`config.mk`:
```
export PLATFORM = asap7
export DESIGN_NAME = tt_um_unload
export DESIGN_NICKNAME = d
export VERILOG_FILES = /design/src/rtl/tt_um_unload.sv
export SDC_FILE = /design/constraint.sdc
export NUM_CORES = 1
export LEC_CHECK = 0
export ABC_AREA = 1
export BUFFER_PORTS_ARGS = -buffer_cell BUFx2_ASAP7_75t_R
export CAP_MARGIN = 20
export CORE_ASPECT_RATIO = 1.25
export CORE_MARGIN = 2.5
export CORE_UTILIZATION = 42
export CORNER = WC
export CTS_CLUSTER_DIAMETER = 30
export DETAILED_ROUTE_END_ITERATION = 12
export GPL_ROUTABILITY_DRIVEN = 0
export PLACE_DENSITY = 0.8
export SLEW_MARGIN = 20
export SYNTH_ARGS = -nofsm -noshare
export SYNTH_HDL_FRONTEND = slang
export SYNTH_SLANG_ARGS = --single-unit
```
`constraint.sdc`:
```
# times in ps, capacitances in fF
create_clock -name clk -period 630 [get_ports clk]
set_input_delay 126 -clock clk [delete_from_list [all_inputs] [get_ports clk]]
set_output_delay 126 -clock clk [all_outputs]
set_load 5 [all_outputs]
```
`src/rtl/tt_um_unload.sv`:
```
// Weight-readback transmitter: streams a header word and then one packed
// ternary row per word over a valid/ready handshake.
module tt_um_unload #(
  parameter int unsigned MAX_IN_LEN  = 16,
  parameter int unsigned MAX_OUT_LEN = 8
) (
  input  logic                                   clk,
  input  logic                                   rst_n,
  input  logic                                   ena,
  input  logic [6:0]                             ui_param,
  input  logic [2*MAX_IN_LEN*MAX_OUT_LEN-1:0]    ui_weights,
  input  logic                                   ui_ready,
  output logic [15:0]                            uo_data,
  output logic                                   uo_valid,
  output logic                                   uo_busy,
  output logic                                   uo_done
);

  localparam int unsigned ROW_W  = 2 * MAX_OUT_LEN;
  localparam int unsigned WORD_W = 16;

  typedef enum logic [1:0] {IDLE, HEADER, DATA, DONE} state_t;

  state_t              state_q, state_d;
  logic [6:0]          param_q, param_d;
  logic [3:0]          row_q, row_d;
  logic [WORD_W-1:0]   data_d;
  logic                valid_d, busy_d, done_d;
  logic [ROW_W-1:0]    row_bits;
  logic [ROW_W-1:0]    row_word;
  logic                accept;

  assign accept = uo_valid & ui_ready;

  // Select the row that will be on the bus next cycle.
  always_comb begin
    row_bits = '0;
    for (int unsigned i = 0; i < MAX_IN_LEN; i++) begin
      if (row_d == 4'(i)) row_bits = ui_weights[i*ROW_W +: ROW_W];
    end
  end

  // Mask unused columns and squash the illegal code 2'b10 to zero.
  always_comb begin
    row_word = '0;
    for (int unsigned j = 0; j < MAX_OUT_LEN; j++) begin
      if ((3'(j) <= param_d[2:0]) && (row_bits[2*j +: 2] != 2'b10))
        row_word[2*j +: 2] = row_bits[2*j +: 2];
    end
  end

  always_comb begin
    state_d = state_q;
    param_d = param_q;
    row_d   = row_q;
    data_d  = '0;
    valid_d = 1'b0;
    busy_d  = 1'b0;
    done_d  = 1'b0;

    case (state_q)
      IDLE: begin
        if (ena) begin
          state_d = HEADER;
          param_d = ui_param;
          row_d   = 4'd0;
        end
      end
      HEADER: begin
        if (!ena) begin
          state_d = IDLE;
        end else if (accept) begin
          state_d = DATA;
          row_d   = 4'd0;
        end
      end
      DATA: begin
        if (!ena) begin
          state_d = IDLE;
        end else if (accept) begin
          // Terminal compare precedes increment so the counter never wraps.
          if (row_q == param_q[6:3]) state_d = DONE;
          else                       row_d   = row_q + 4'd1;
        end
      end
      DONE: begin
        if (!ena) state_d = IDLE;
      end
      default: state_d = IDLE;
    endcase

    case (state_d)
      HEADER: begin
        valid_d = 1'b1;
        busy_d  = 1'b1;
        data_d  = {4'h5, param_d, 5'b00000};
      end
      DATA: begin
        valid_d = 1'b1;
        busy_d  = 1'b1;
        data_d  = WORD_W'(row_word);
      end
      DONE: begin
        busy_d = 1'b1;
        done_d = (state_q != DONE);
      end
      default: ;
    endcase
  end

  always_ff @(posedge clk) begin
    if (!rst_n) begin
      state_q  <= IDLE;
      param_q  <= '0;
      row_q    <= '0;
      uo_data  <= '0;
      uo_valid <= 1'b0;
      uo_busy  <= 1'b0;
      uo_done  <= 1'b0;
    end else begin
      state_q  <= state_d;
      param_q  <= param_d;
      row_q    <= row_d;
      uo_data  <= data_d;
      uo_valid <= valid_d;
      uo_busy  <= busy_d;
      uo_done  <= done_d;
    end
  end

endmodule

```
# Yosys cells after proc, flatten, opt, wreduce, memory -nomap -nowiden
# Cells that the tools add are included.
[op_classes]
add_sub_neg = 1
order_cmp = 7
n_eq_ne = 31
n_mux = 44
bitwise = 1
n_reduce_logical = 12
[ops]
columns = ["cell", "count"]
rows = [
  ["16-bit two-way mux", 16],
  ["4-bit equality test, second input constant", 8],
  ["16-bit one-hot mux with 2 select lines", 1],
  ["2-bit two-way mux", 15],
  ["4-bit two-way mux", 6],
  ["2-bit != test, second input constant", 9],
  ["4-bit by 3-bit equality test with 1-bit output, second input constant", 4],
  ["7-bit two-way mux", 2],
  ["3-bit less-or-equal comparator, first input constant", 4],
  ["4-bit one-hot mux with 3 select lines", 1],
  ["2-bit equality test, second input constant", 4],
  ["4-bit by 2-bit equality test with 1-bit output, second input constant", 2],
  ["2-bit one-hot mux with 4 select lines", 1],
  ["1-bit logical AND", 7],
  ["2-bit by 3-bit less-or-equal comparator with 1-bit output, first input constant", 2],
  ["4-bit by 1-bit adder with 4-bit output, second input constant", 1],
  ["2-bit by 1-bit equality test with 1-bit output, second input constant", 2],
  ["4-bit by 1-bit equality test with 1-bit output, second input constant", 1],
  ["4-bit equality test", 1],
  ["4-bit logical NOT", 1],
  ["1-bit by 3-bit less-or-equal comparator with 1-bit output, first input constant", 1],
  ["3-bit OR reduction", 1],
  ["2-bit logical NOT", 1],
  ["1-bit two-way mux", 2],
  ["other kinds (3)", 3],
]
[word_totals]
ff_bits = 32
input_bits = 267
output_inout_bits = 19
word_cells = 103

# Depth between registers and ports, before layout
# Gate-level depths: netlist of run 1.
[depth]
ltp_word = 26
depth_mapped = 20
ltp_nobuf = 19

# Worst setup path after synthesis of run 1
# Ideal clock, no wire load.
[synth_timing]
path_type = "reg-to-reg"
from = "register row_q[1]"
to = "register uo_data[11]"
setup_time_ps = 30.0
arrival_ps = 649.9
required_ps = 600.0
path_slack_ps = -49.9
stages_incl_launch_ff = 18
n_path_buf = 1
synth_period_minus_slack_ps = 679.9
path_cell_list = "DFFHQNx1 -> XNOR2x2 -> NAND2x2 -> OAI21x1 -> OAI21x1 -> AOI21x1 -> NOR2x2 -> NAND2x2 -> NOR2x1 -> BUFx3 -> AOI22x1 -> NAND2x1 -> OAI21x1 -> NAND3x1 -> NOR3x1 -> AOI21x1 -> OAI21x1 -> OAI21x1"
[synth_via]
elab_chain_len = 26
word_cells_on_any_way = 51
classes_between = "add/sub: 1; eq/ne: 19; mux: 29; reduce/logical: 2"
[synth_rtl]
columns = ["element", "line", "rtl"]
rows = [
  ["start, declared", "26", "logic [3:0] row_q, row_d;"],
  ["start signal, assigned", "123", "row_q <= row_d;"],
  ["4-bit by 1-bit adder with 4-bit output / 4-bit equality test (equally long branches)", "83, 82", ""],
  ["4-bit two-way mux", "82", "if (row_q == param_q[6:3]) state_d = DONE;"],
  ["4-bit two-way mux", "80", "end else if (accept) begin"],
  ["4-bit two-way mux", "78", "if (!ena) begin"],
  ["4-bit one-hot mux with 3 select lines", "61", "case (state_q)"],
  ["4-bit logical NOT", "39", "if (row_d == 4'(i)) row_bits = ui_weights[i*ROW_W +: ROW_W];"],
  ["16-bit two-way mux (16 in a row)", "39", ""],
  ["2-bit != test", "47", "if ((3'(j) <= param_d[2:0]) && (row_bits[2*j +: 2] != 2'b10))"],
  ["1-bit logical AND", "47", ""],
  ["2-bit two-way mux", "47", ""],
  ["16-bit one-hot mux with 2 select lines (*)", "92", "case (state_d)"],
  ["end signal, assigned", "124", "uo_data <= data_d;"],
  ["end, declared", "13", "output logic [15:0] uo_data,"],
]
# Every way passes the cells marked *; elsewhere a longest branch is shown, timed or not.
# A chain may end at the register's enable or synchronous reset.

# Final worst setup path of run 1
[layout_timing]
from = "register row_q[1]"
to = "register uo_data[7]"
# The elaborated chain is that of the path after synthesis.

==> impl_metrics.ini, run 1 <==
[routing]
routed_wl_mm = 2.66
drt_iter0_drc = 120
detail-route-antenna-nets = 0
vias = 6602
detail_route.wl_per_cell_um = 2.62
drc = 0
via_per_inst = 6.51
dr.pass1.iters = 4

[timing]
max_freq_mhz = 1550
finalWorstSetupSlack_ps = -14.3
hold_violations = 0
slew_violations = 0
skew_ps = 4.04
fin_crit_sh_pct = 102
period_minus_slack_ps = 644
relSlewSlack_pct = 72.7
finalSetupViolCount = 15
rsz0062_at_grt = yes
hold_ws_ps = 90.5
worst_slew_pin_slew_ps = 87.4

[pwr]
clock_power_share_pct = 24.0
p_seq_share_pct = 38.4
combPwrFrac_pct = 37.6
swShare_pct = 28.5
p_sw_mw = 0.0374
power_mw = 0.131
powerDensity_nw_per_um2 = 1390
peakVddDrop_mv = 1.47
power.leakage_nw = 1340
p_int_mw = 0.0924

[setup_path]
end_kind = flop
cp.arrival_ps = 702
path_delay_family = simple AND/OR/NAND/NOR gates
cp.required_ps = 688
worstPathCellList = XNOR2x2 -> NAND2x2 -> OAI21x1 -> OAI21x1 -> AOI21x1 -> NOR2x2 -> NAND2x2 -> BUFx3 -> NOR2x2 -> BUFx6f -> AOI22x1 -> NAND2x1 -> OAI21x1 -> NAND3x1 -> NOR3x1 -> AOI21x1 -> OAI21x1 -> OAI21x1
cp_slowest_cell = DFFHQNx1
crit_buf_inv = 2
slowest_delay_ps = 102
worstSetupStartpointType = flop
critPathMaxFanout = 6
crit_top_cell = OAI21x1
worstSetupPathType = reg -> reg

[synthesis]
synth_seq_cells = 32
yosysUniqueCellTypes = 36
synth_flop_cell = DFFHQNx1
yosys.area.top_type_share_pct = 15.1
synth_cells = 548
ys_seq_area_share_pct = 15.1
synthesis.area_um2 = 61.6
post-synth-top-area-cell = DFFHQNx1
yosys-top-cells-area = DFFHQNx1 15%, NAND2x1 11%, AOI21x1 8.1%, OAI21x1 8.0%, NOR2x1 7.1%
syn_area_per_cell_um2 = 0.112
yosys_warnings = 1
async_flop_share_pct = 0
synth_nets = 815

[finish]
layout_commonest_cell = BUFx2
syn_to_final_growth_pct = 53.2
fin_cells = 1014
final_nets = 1183
drive_above_1_share_pct = 52.0
multi_input_area_um2 = 48.1
utilization_pct = 66.4
fillers = 822
diodes = 0
mostFrequentLayoutCells = 338 x BUFx2, 77 x NAND2x1, 51 x INVx1
regArea_um2 = 9.33

[clock_network]
clk_path_buf_depth = 2
cts_hold_buf = 0
cts_sinks = 32
cts_tree = done
cts-htree-levels = 2
cts_buffers = 5
cts.clk_slew.worst_paths_ps = 30
clk_latency_ps = 78
cts-root-buf = BUFx4

[min_path]
min_path_type = in -> reg

[placed_design]
dp_hpwl_mm = 2.41
dp_cells = 993
io_buffers = 285

[die]
die_area_um2 = 294
dieWidth_um = 15.8
core_um2 = 142
ios = 286
rows = 49
initial_core_util_pct = 43.3
die_h_um = 18.5

[status]
status = finished with violations
violations = setup timing

[job]
maxCapViolCount = 0

[global_route]
grt_max_degree = 14
grt_pass1_vias = 6520
grt_pass1_wl_mm = 3.73
grtUsageTotal_pct = 10.5
overflow = 0
==> cells in the mapped netlist (7+ instances only) <==
master and number:
NOR2x1 50, NAND3x1 15, INVx1 52, AND4x1 9
OAI21x1 42, NAND2x1 79, DFFHQNx1 32, INVx2 7
AO21x1 26, BUFx2 18, AND2x2 17, OA21x2 17
AO22x1 14, AOI21x1 43, AO221x1 14, NOR3x1 9
AND3x1 20, OR3x1 10, AOI22x1 22
==> kinds of logic (layout without fill, tap and decap cells) <==
| logic type | after synthesis | in the layout | share of synthesized area (%) |
|---|---|---|---|
| AND/OR/NAND/NOR | 229 | 230 | 36.8 |
| XOR/XNOR | 8 | 8 | 2.13 |
| buffers and inverters | 88 | 455 | 8.42 |
| flip-flops | 32 | 32 | 15.1 |
| AO/OA/AOI/OAI | 191 | 191 | 37.5 |
==> power by group through the flow <==
stage                     clock [mW]  combinational [mW]  sequential, mW
after global placement             0              0.0483          0.0521
final                         0.0315              0.0493          0.0503
after CTS                     0.0317              0.0491          0.0503
after floorplan                    0              0.0198          0.0520
after global routing          0.0332              0.0514          0.0504
after detailed placement           0              0.0487          0.0521
==> per-layer routing <==
layer | vias up | part of all wire (%) | wire length [um] | global-route usage, %
M4 | 164 | 21 | 570 | 10.1
M6 | 0 | 0 | 0 | 0
M2 | 3214 | 26 | 681 | 16.0
M3 | 581 | 39 | 1030 | 17.6
M7 | - | 0 | 0 | 0
M1 | 2641 | - | - | -
M5 | 2 | 14 | 369 | 8.88
==> per-stage QoR <==
stage	setup slack (ps)	TNS [ps]	cell area, um2
4_1_cts	-16.0	-126	93.8
2_1_floorplan	-28.9	-370	62.3
3_5_place_dp	-61.2	-835	91.2
3_3_place_gp	-56.5	-788	91.2
6_report	-14.3	-129	94.4
5_1_grt	-38.0	-502	94.4
==> what timing repair did <==
item,CTS,global route
setup endpoints to repair,16,16
gates cloned,3,0
pin swaps,29,16
setup buffers,10,1
resized for setup,16,13
==> cell type report <==
type,count,share of cell area [%]
Sequential cell,32,9.88
Inverter,61,3.07
Multi-Input combinational cell,429,51.0
Clock buffer,7,0.788
Timing Repair Buffer,387,32.2
Tap cell,98,3.03
==> flip-flops by register name, summed over array words and instances (netlist names) <==
name	flops
state_q	2
param_q	7
uo_done	1
uo_valid	1
uo_data	16
row_q	4
uo_busy	1
==> worst paths after layout <==
check	from	end	slack, ps	cells past startpoint
worst min-delay path	rst_n	uo_busy	91	2
worst max-delay path	row_q[1]	uo_data[7]	-14	18
worst max register to register	row_q[1]	uo_data[7]	-14	18
worst min register to register	param_q[2]	param_q[2]	110	2
Power figures use the tool's default switching activity.
==> inputs of run 2 (changes only) <==
--- a/config.mk
+++ b/config.mk
@@ -5,17 +5,16 @@
 export SDC_FILE = /design/constraint.sdc
 export NUM_CORES = 1
 export LEC_CHECK = 0
-export ABC_AREA = 1
 export BUFFER_PORTS_ARGS = -buffer_cell BUFx2_ASAP7_75t_R
 export CAP_MARGIN = 20
 export CORE_ASPECT_RATIO = 1.25
 export CORE_MARGIN = 2.5
-export CORE_UTILIZATION = 42
+export CORE_UTILIZATION = 50
 export CORNER = WC
 export CTS_CLUSTER_DIAMETER = 30
 export DETAILED_ROUTE_END_ITERATION = 12
 export GPL_ROUTABILITY_DRIVEN = 0
-export PLACE_DENSITY = 0.8
+export PLACE_DENSITY = 0.89
 export SLEW_MARGIN = 20
 export SYNTH_ARGS = -nofsm -noshare
 export SYNTH_HDL_FRONTEND = slang
==> constraint.sdc (replaced) <==
# times in ps, capacitances in fF
create_clock -name clk -period 750 [get_ports clk]
set_input_delay 150 -clock clk [delete_from_list [all_inputs] [get_ports clk]]
set_output_delay 150 -clock clk [all_outputs]
set_load 5 [all_outputs]
==> run 2 against run 1 <==
The run now ends clean. Area after synthesis shrank 0.73%. Combinational power shrank 19%. Cell count shrank 12%. Critical endpoint is now uo_data[9]. Clock power shrank 14%. Global-route usage grew 2.1 points. Core utilization grew 4.4 points. Clock-buffer cell count is the same. Non-clock buffer count shrank 56. Sequential share of layout area grew 1.2 points. Register-to-register slack gained 31 ps. Wire length grew 9.2%.
==> impl_metrics.ini, run 2 <==
[finish]
largest_reg_flops = 16
layout_commonest_cell = BUFx2
mostFrequentLayoutCells = 323 x BUFx2, 51 x AO21x1, 45 x OA21x2
regMostFlops = uo_data
syn_to_final_growth_pct = 38.2
reg_top3 = uo_data: 16 flops, param_q: 7 flops, row_q: 4 flops
utilization_pct = 70.8
final_nets = 1070
drive_above_1_share_pct = 65.4
diodes = 0
design_area_um2 = 84.5
fin_cells = 893

[routing]
detail_route.wl_per_cell_um = 3.25
routed_wl_mm = 2.90
detail-route-antenna-nets = 0
drc = 0
via_per_inst = 8.42
dr.pass1.iters = 4
drt_iter0_drc = 257
vias = 7517

[global_route]
grtUsageTotal_pct = 12.6
grt_max_degree = 31
overflow = 0
grt_pass1_vias = 7017
grt_pass1_wl_mm = 4.04

[clock_network]
clk_path_buf_depth = 2
cts_sinks = 32
clk_latency_ps = 80
cts-htree-levels = 2
cts_resized = 0
cts-root-buf = BUFx4
cts_hold_buf = 0
cts_buffers = 5
post-cts-setup-buffers = 0
cts_tree = done
cts.clk_slew.worst_paths_ps = 34

[die]
core_um2 = 119
ios = 286
die_area_um2 = 259
rows = 45
dieWidth_um = 14.9
initial_core_util_pct = 51.2
die_h_um = 17.4

[min_path]
whs_endpoint = param_q[5]
hold_path.startpoint = ui_param[5]
hold_depth = 2
min_path_type = in -> reg

[synthesis]
synth_flop_cell = DFFHQNx1
synth_most_common_cell = AO21x1
yosysUniqueCellTypes = 40
ys_seq_area_share_pct = 15.3
async_flop_share_pct = 0
post-synth-top-area-cell = DFFHQNx1
yosys.area.top_type_share_pct = 15.3
syn_area_per_cell_um2 = 0.119
synth_seq_cells = 32
synthesis.area_um2 = 61.2
synth.top_cells.by_count = 51 x AO21x1, 45 x OA21x2, 38 x AND2x2
synth_nets = 782
yosys_warnings = 1
synth_cells = 515
yosys-top-cells-area = DFFHQNx1 15%, AO221x1 8.1%, OA21x2 7.5%, AO21x1 7.3%, OA211x2 5.7%

[setup_path]
crit_top_cell = OR4x1
end_kind = flop
cp.required_ps = 826
cp_slowest_cell = DFFHQNx1
worstSetupStartpointType = flop
reg2reg_slack_ps = 17
path_delay_family = simple AND/OR/NAND/NOR gates
worstPathCellList = XOR2x2 -> OR4x1 -> AND3x2 -> OR3x1 -> BUFx6f -> AND3x1 -> AO32x1 -> OR4x1 -> AO221x1 -> AO21x1 -> AO22x1
r2r_cells = 11
critPathMaxFanout = 13
rr_endpoint = uo_data[9]
slowest_delay_ps = 103
r2r-start = row_q[1]
worstSetupPathType = reg -> reg
cp.arrival_ps = 810
path_depth = 11
crit_buf_inv = 1

[job]
maxCapViolCount = 0

[placed_design]
post_dp_cell_area_um2 = 83.8
dp_hpwl_mm = 2.53
io_buffers = 285
dp_cells = 886

[timing]
worst_slew_pin_slew_ps = 191
period_minus_slack_ps = 733
relSlewSlack_pct = 40.2
fin_crit_sh_pct = 97.8
slew_violations = 0
skew_ps = 5.95
max_freq_mhz = 1360
hold_violations = 0
finalSetupViolCount = 0
hold_ws_ps = 123
rsz0062_at_grt = no

[pwr]
power.leakage_nw = 1170
peakVddDrop_mv = 0.977
powerDensity_nw_per_um2 = 1290

[status]
status = finished clean
## run 2: how the worst max path moves through the flow
stage | startpoint | end | slack, ps
after floorplan | ui_ready | uo_data[3] | 6
final | row_q[1] | uo_data[9] | 17
after global routing | param_q[4] | uo_data[5] | 1
after detailed placement | ui_ready | uo_data[1] | -1
after global placement | ui_ready | uo_data[1] | 9
after CTS | param_q[4] | uo_data[5] | 19
## run 2: cell type report
| type | count | area (um2) |
|---|---|---|
| clock buffers | 7 | 0.744 |
| fillers | 673 | 34.9 |
| inverters | 32 | 1.40 |
| multi-input cells | 401 | 45.8 |
| flip-flops and latches | 32 | 9.33 |
| well taps | 90 | 2.62 |
| repair buffers | 331 | 24.6 |
## run 2: stage by stage
| stage | setup TNS [ps] | power, mW | worst slack, ps |
|---|---|---|---|
| 3_3_place_gp | 0 | 0.0826 | 8.60 |
| 2_1_floorplan | 0 | 0.0612 | 6.19 |
| 4_1_cts | 0 | 0.108 | 18.9 |
| 5_1_grt | 0 | 0.111 | 1.35 |
| 3_5_place_dp | -1.10 | 0.0829 | -1.10 |
| 6_report | 0 | 0.109 | 16.6 |
## run 2: worst register-to-register path: stages, from the launching register on
cell and delay, ps:
DFFHQNx1 103, XOR2x2 54, OR4x1 101, AND3x2 54, OR3x1 63, BUFx6f 44
AND3x1 53, AO32x1 61, OR4x1 58, AO221x1 55, AO21x1 43, AO22x1 43
## run 2: routing by layer
layer  GRT usage, %  wire (um)  vias to the layer above
M2             22.4        743                     3611
M1                -          -                     2625
M5             11.3        460                       10
M7            0.417         10                        -
M3             22.8       1200                      978
M6           0.0234          2                        4
M4             5.61        482                      289
## run 2: kinds of logic after synthesis
| family | Yosys count | synth area share (%) |
|---|---|---|
| AO/OA/AOI/OAI | 245 | 50.2 |
| XOR/XNOR | 8 | 2.12 |
| buffers and inverters | 82 | 9.80 |
| flip-flops | 32 | 15.3 |
| AND/OR/NAND/NOR | 148 | 22.6 |
## run 2: report_power, final
part	internal [mW]	switching, mW	total, mW
sequential	0.0412	0.000995	0.0423
clock	0.0132	0.0139	0.0271
combinational	0.0238	0.0149	0.0398
total	0.0782	0.0298	0.109
==> inputs of run 3 (changes only) <==
--- a/config.mk
+++ b/config.mk
@@ -5,7 +5,8 @@
 export SDC_FILE = /design/constraint.sdc
 export NUM_CORES = 1
 export LEC_CHECK = 0
-export BUFFER_PORTS_ARGS = -buffer_cell BUFx2_ASAP7_75t_R
+export ABC_AREA = 1
+export BUFFER_PORTS_ARGS = -buffer_cell BUFx4_ASAP7_75t_R
 export CAP_MARGIN = 20
 export CORE_ASPECT_RATIO = 1.25
 export CORE_MARGIN = 2.5
@@ -14,6 +15,7 @@
 export CTS_CLUSTER_DIAMETER = 30
 export DETAILED_ROUTE_END_ITERATION = 12
 export GPL_ROUTABILITY_DRIVEN = 0
+export MAX_ROUTING_LAYER = M5
 export PLACE_DENSITY = 0.89
 export SLEW_MARGIN = 20
 export SYNTH_ARGS = -nofsm -noshare
==> run 3 against run 2 <==
Die area is 0.50% higher. Via count shrank 14%. Sequential cell count unchanged. Power up 11%. Core utilization is 7.6 points higher. Sequential power is essentially flat. Worst hold slack got worse by 13 ps. Clock skew is 0.091 ps lower. Clock power is 2% higher. Critical path depth up 5. Largest cell class unchanged.
==> impl_metrics.ini, run 3 (synthesis results as in run 1) <==
[status]
status = finished clean

[global_route]
grt_max_degree = 17
grt_pass1_wl_mm = 3.83
overflow = 0
grtUsageTotal_pct = 15.5
grt_pass1_vias = 6509

[timing]
worst_slew_pin_slew_ps = 178
max_freq_mhz = 1400
skew_ps = 5.86
hold_ws_ps = 110
fin_crit_sh_pct = 95.3
rsz0062_at_grt = no
finalSetupViolCount = 0
hold_violations = 0
period_minus_slack_ps = 715
relSlewSlack_pct = 44.4
slew_violations = 0
finalWorstSetupSlack_ps = 35.1
setup-tns-final_ps = 0

[setup_path]
r2r-start = state_q[0]
cp.required_ps = 807
worstPathCellList = INVx2 -> NOR2x2 -> INVx2 -> NAND2x1 -> AND2x4 -> NOR2x1 -> AOI21x1 -> INVx2 -> NOR2x2 -> INVx2 -> BUFx2 -> NOR2x1 -> AO22x1 -> AO221x1 -> OAI21x1 -> OAI21x1
rr_endpoint = uo_data[11]
reg2reg_slack_ps = 35
end_kind = flop
worstSetupPathType = reg -> reg
r2r_cells = 16
cp.arrival_ps = 772
path_delay_family = simple AND/OR/NAND/NOR gates
cp_slowest_cell = DFFHQNx1
worstSetupStartpointType = flop
slowest_delay_ps = 96
crit_top_cell = INVx2
critPathMaxFanout = 16
crit_buf_inv = 5

[clock_network]
cts_sinks = 32
post-cts-setup-buffers = 0
cts_hold_buf = 0
cts_tree = done
clk_path_buf_depth = 2
cts_resized = 0
cts.clk_slew.worst_paths_ps = 34
cts_buffers = 5
cts-htree-levels = 2
cts-root-buf = BUFx4
clk_latency_ps = 79

[routing]
vias = 6434
drt_iter0_drc = 139
via_per_inst = 6.91
drc = 0
detail_route.wl_per_cell_um = 2.86
routed_wl_mm = 2.67
dr.pass1.iters = 4
detail-route-antenna-nets = 0

[die]
core_um2 = 120
die_h_um = 17.4
die_area_um2 = 260
ios = 286
initial_core_util_pct = 51.3
dieWidth_um = 14.9
rows = 45

[pwr]
combPwrFrac_pct = 42.3
swShare_pct = 26.3
powerDensity_nw_per_um2 = 1290
peakVddDrop_mv = 0.937
clock_power_share_pct = 22.7
p_int_mw = 0.0880
p_seq_share_pct = 35.0
power.leakage_nw = 1300
p_sw_mw = 0.0319

[min_path]
whs_endpoint = param_q[2]
hold_path.startpoint = param_q[2]
min_path_type = reg -> reg
hold_depth = 2

[placed_design]
post_dp_cell_area_um2 = 93.2
io_buffers = 285
dpl_worst_slack_ps = -11.0
dp_hpwl_mm = 2.47

[job]
maxCapViolCount = 0

[finish]
design_area_um2 = 94.1
largest_reg_flops = 16
utilization_pct = 78.4
layout_commonest_cell = BUFx4
drive_above_1_share_pct = 46.3
mostFrequentLayoutCells = 290 x BUFx4, 79 x NAND2x1, 52 x INVx1
reg_top3 = uo_data: 16 flops, param_q: 7 flops, row_q: 4 flops
final_nets = 1107
syn_to_final_growth_pct = 52.7
regMostFlops = uo_data
diodes = 0
==> run 3: worst max path at each step <==
stage | start | to | slack [ps] | cells after the start
4_1_cts | state_q[0] | uo_data[11] | 35 | 19
6_report | state_q[0] | uo_data[11] | 35 | 16
2_1_floorplan | ui_ready | uo_data[15] | 62 | 16
3_3_place_gp | ena | uo_data[9] | 4 | 19
3_5_place_dp | ena | uo_data[9] | -11 | 19
5_1_grt | state_q[0] | uo_data[1] | 2 | 20
==> run 3: layer usage <==
layer	vias up	global-route usage, %	wire, um
M2	3235	18.1	689
M4	148	10.7	522
M6	0	-	0
M1	2490	-	-
M7	-	-	0
M3	561	23.0	1170
M5	0	7.32	283
==> run 3: cell type report <==
cell class	count	area, um2
flip-flops and latches	32	9.33
multi-input cells	428	47.1
clock inverters	1	0.0729
well taps	90	2.62
inverters	61	2.83
clock buffers	7	0.744
repair buffers	312	31.4
fillers	652	26.0
==> run 3: tightest hold or removal path, stage by stage (launching register included) <==
cell,delay [ps]
DFFHQNx1,75
OA21x2,38
NOR2x1,19
==> run 3: per-stage QoR <==
step / std cells / power (mW)
3_5_place_dp: 922 / 0.0950
6_report: 931 / 0.121
2_1_floorplan: 548 / 0.0603
4_1_cts: 930 / 0.121
5_1_grt: 931 / 0.124
3_3_place_gp: 922 / 0.0943
==> run 3: power by group through the flow <==
stage          clock, mW  sequential [mW]  combinational, mW
2_1_floorplan          0           0.0437             0.0166
3_3_place_gp           0           0.0438             0.0505
3_5_place_dp           0           0.0439             0.0511
4_1_cts           0.0273           0.0424             0.0512
5_1_grt           0.0286           0.0425             0.0530
6_report          0.0276           0.0424             0.0512
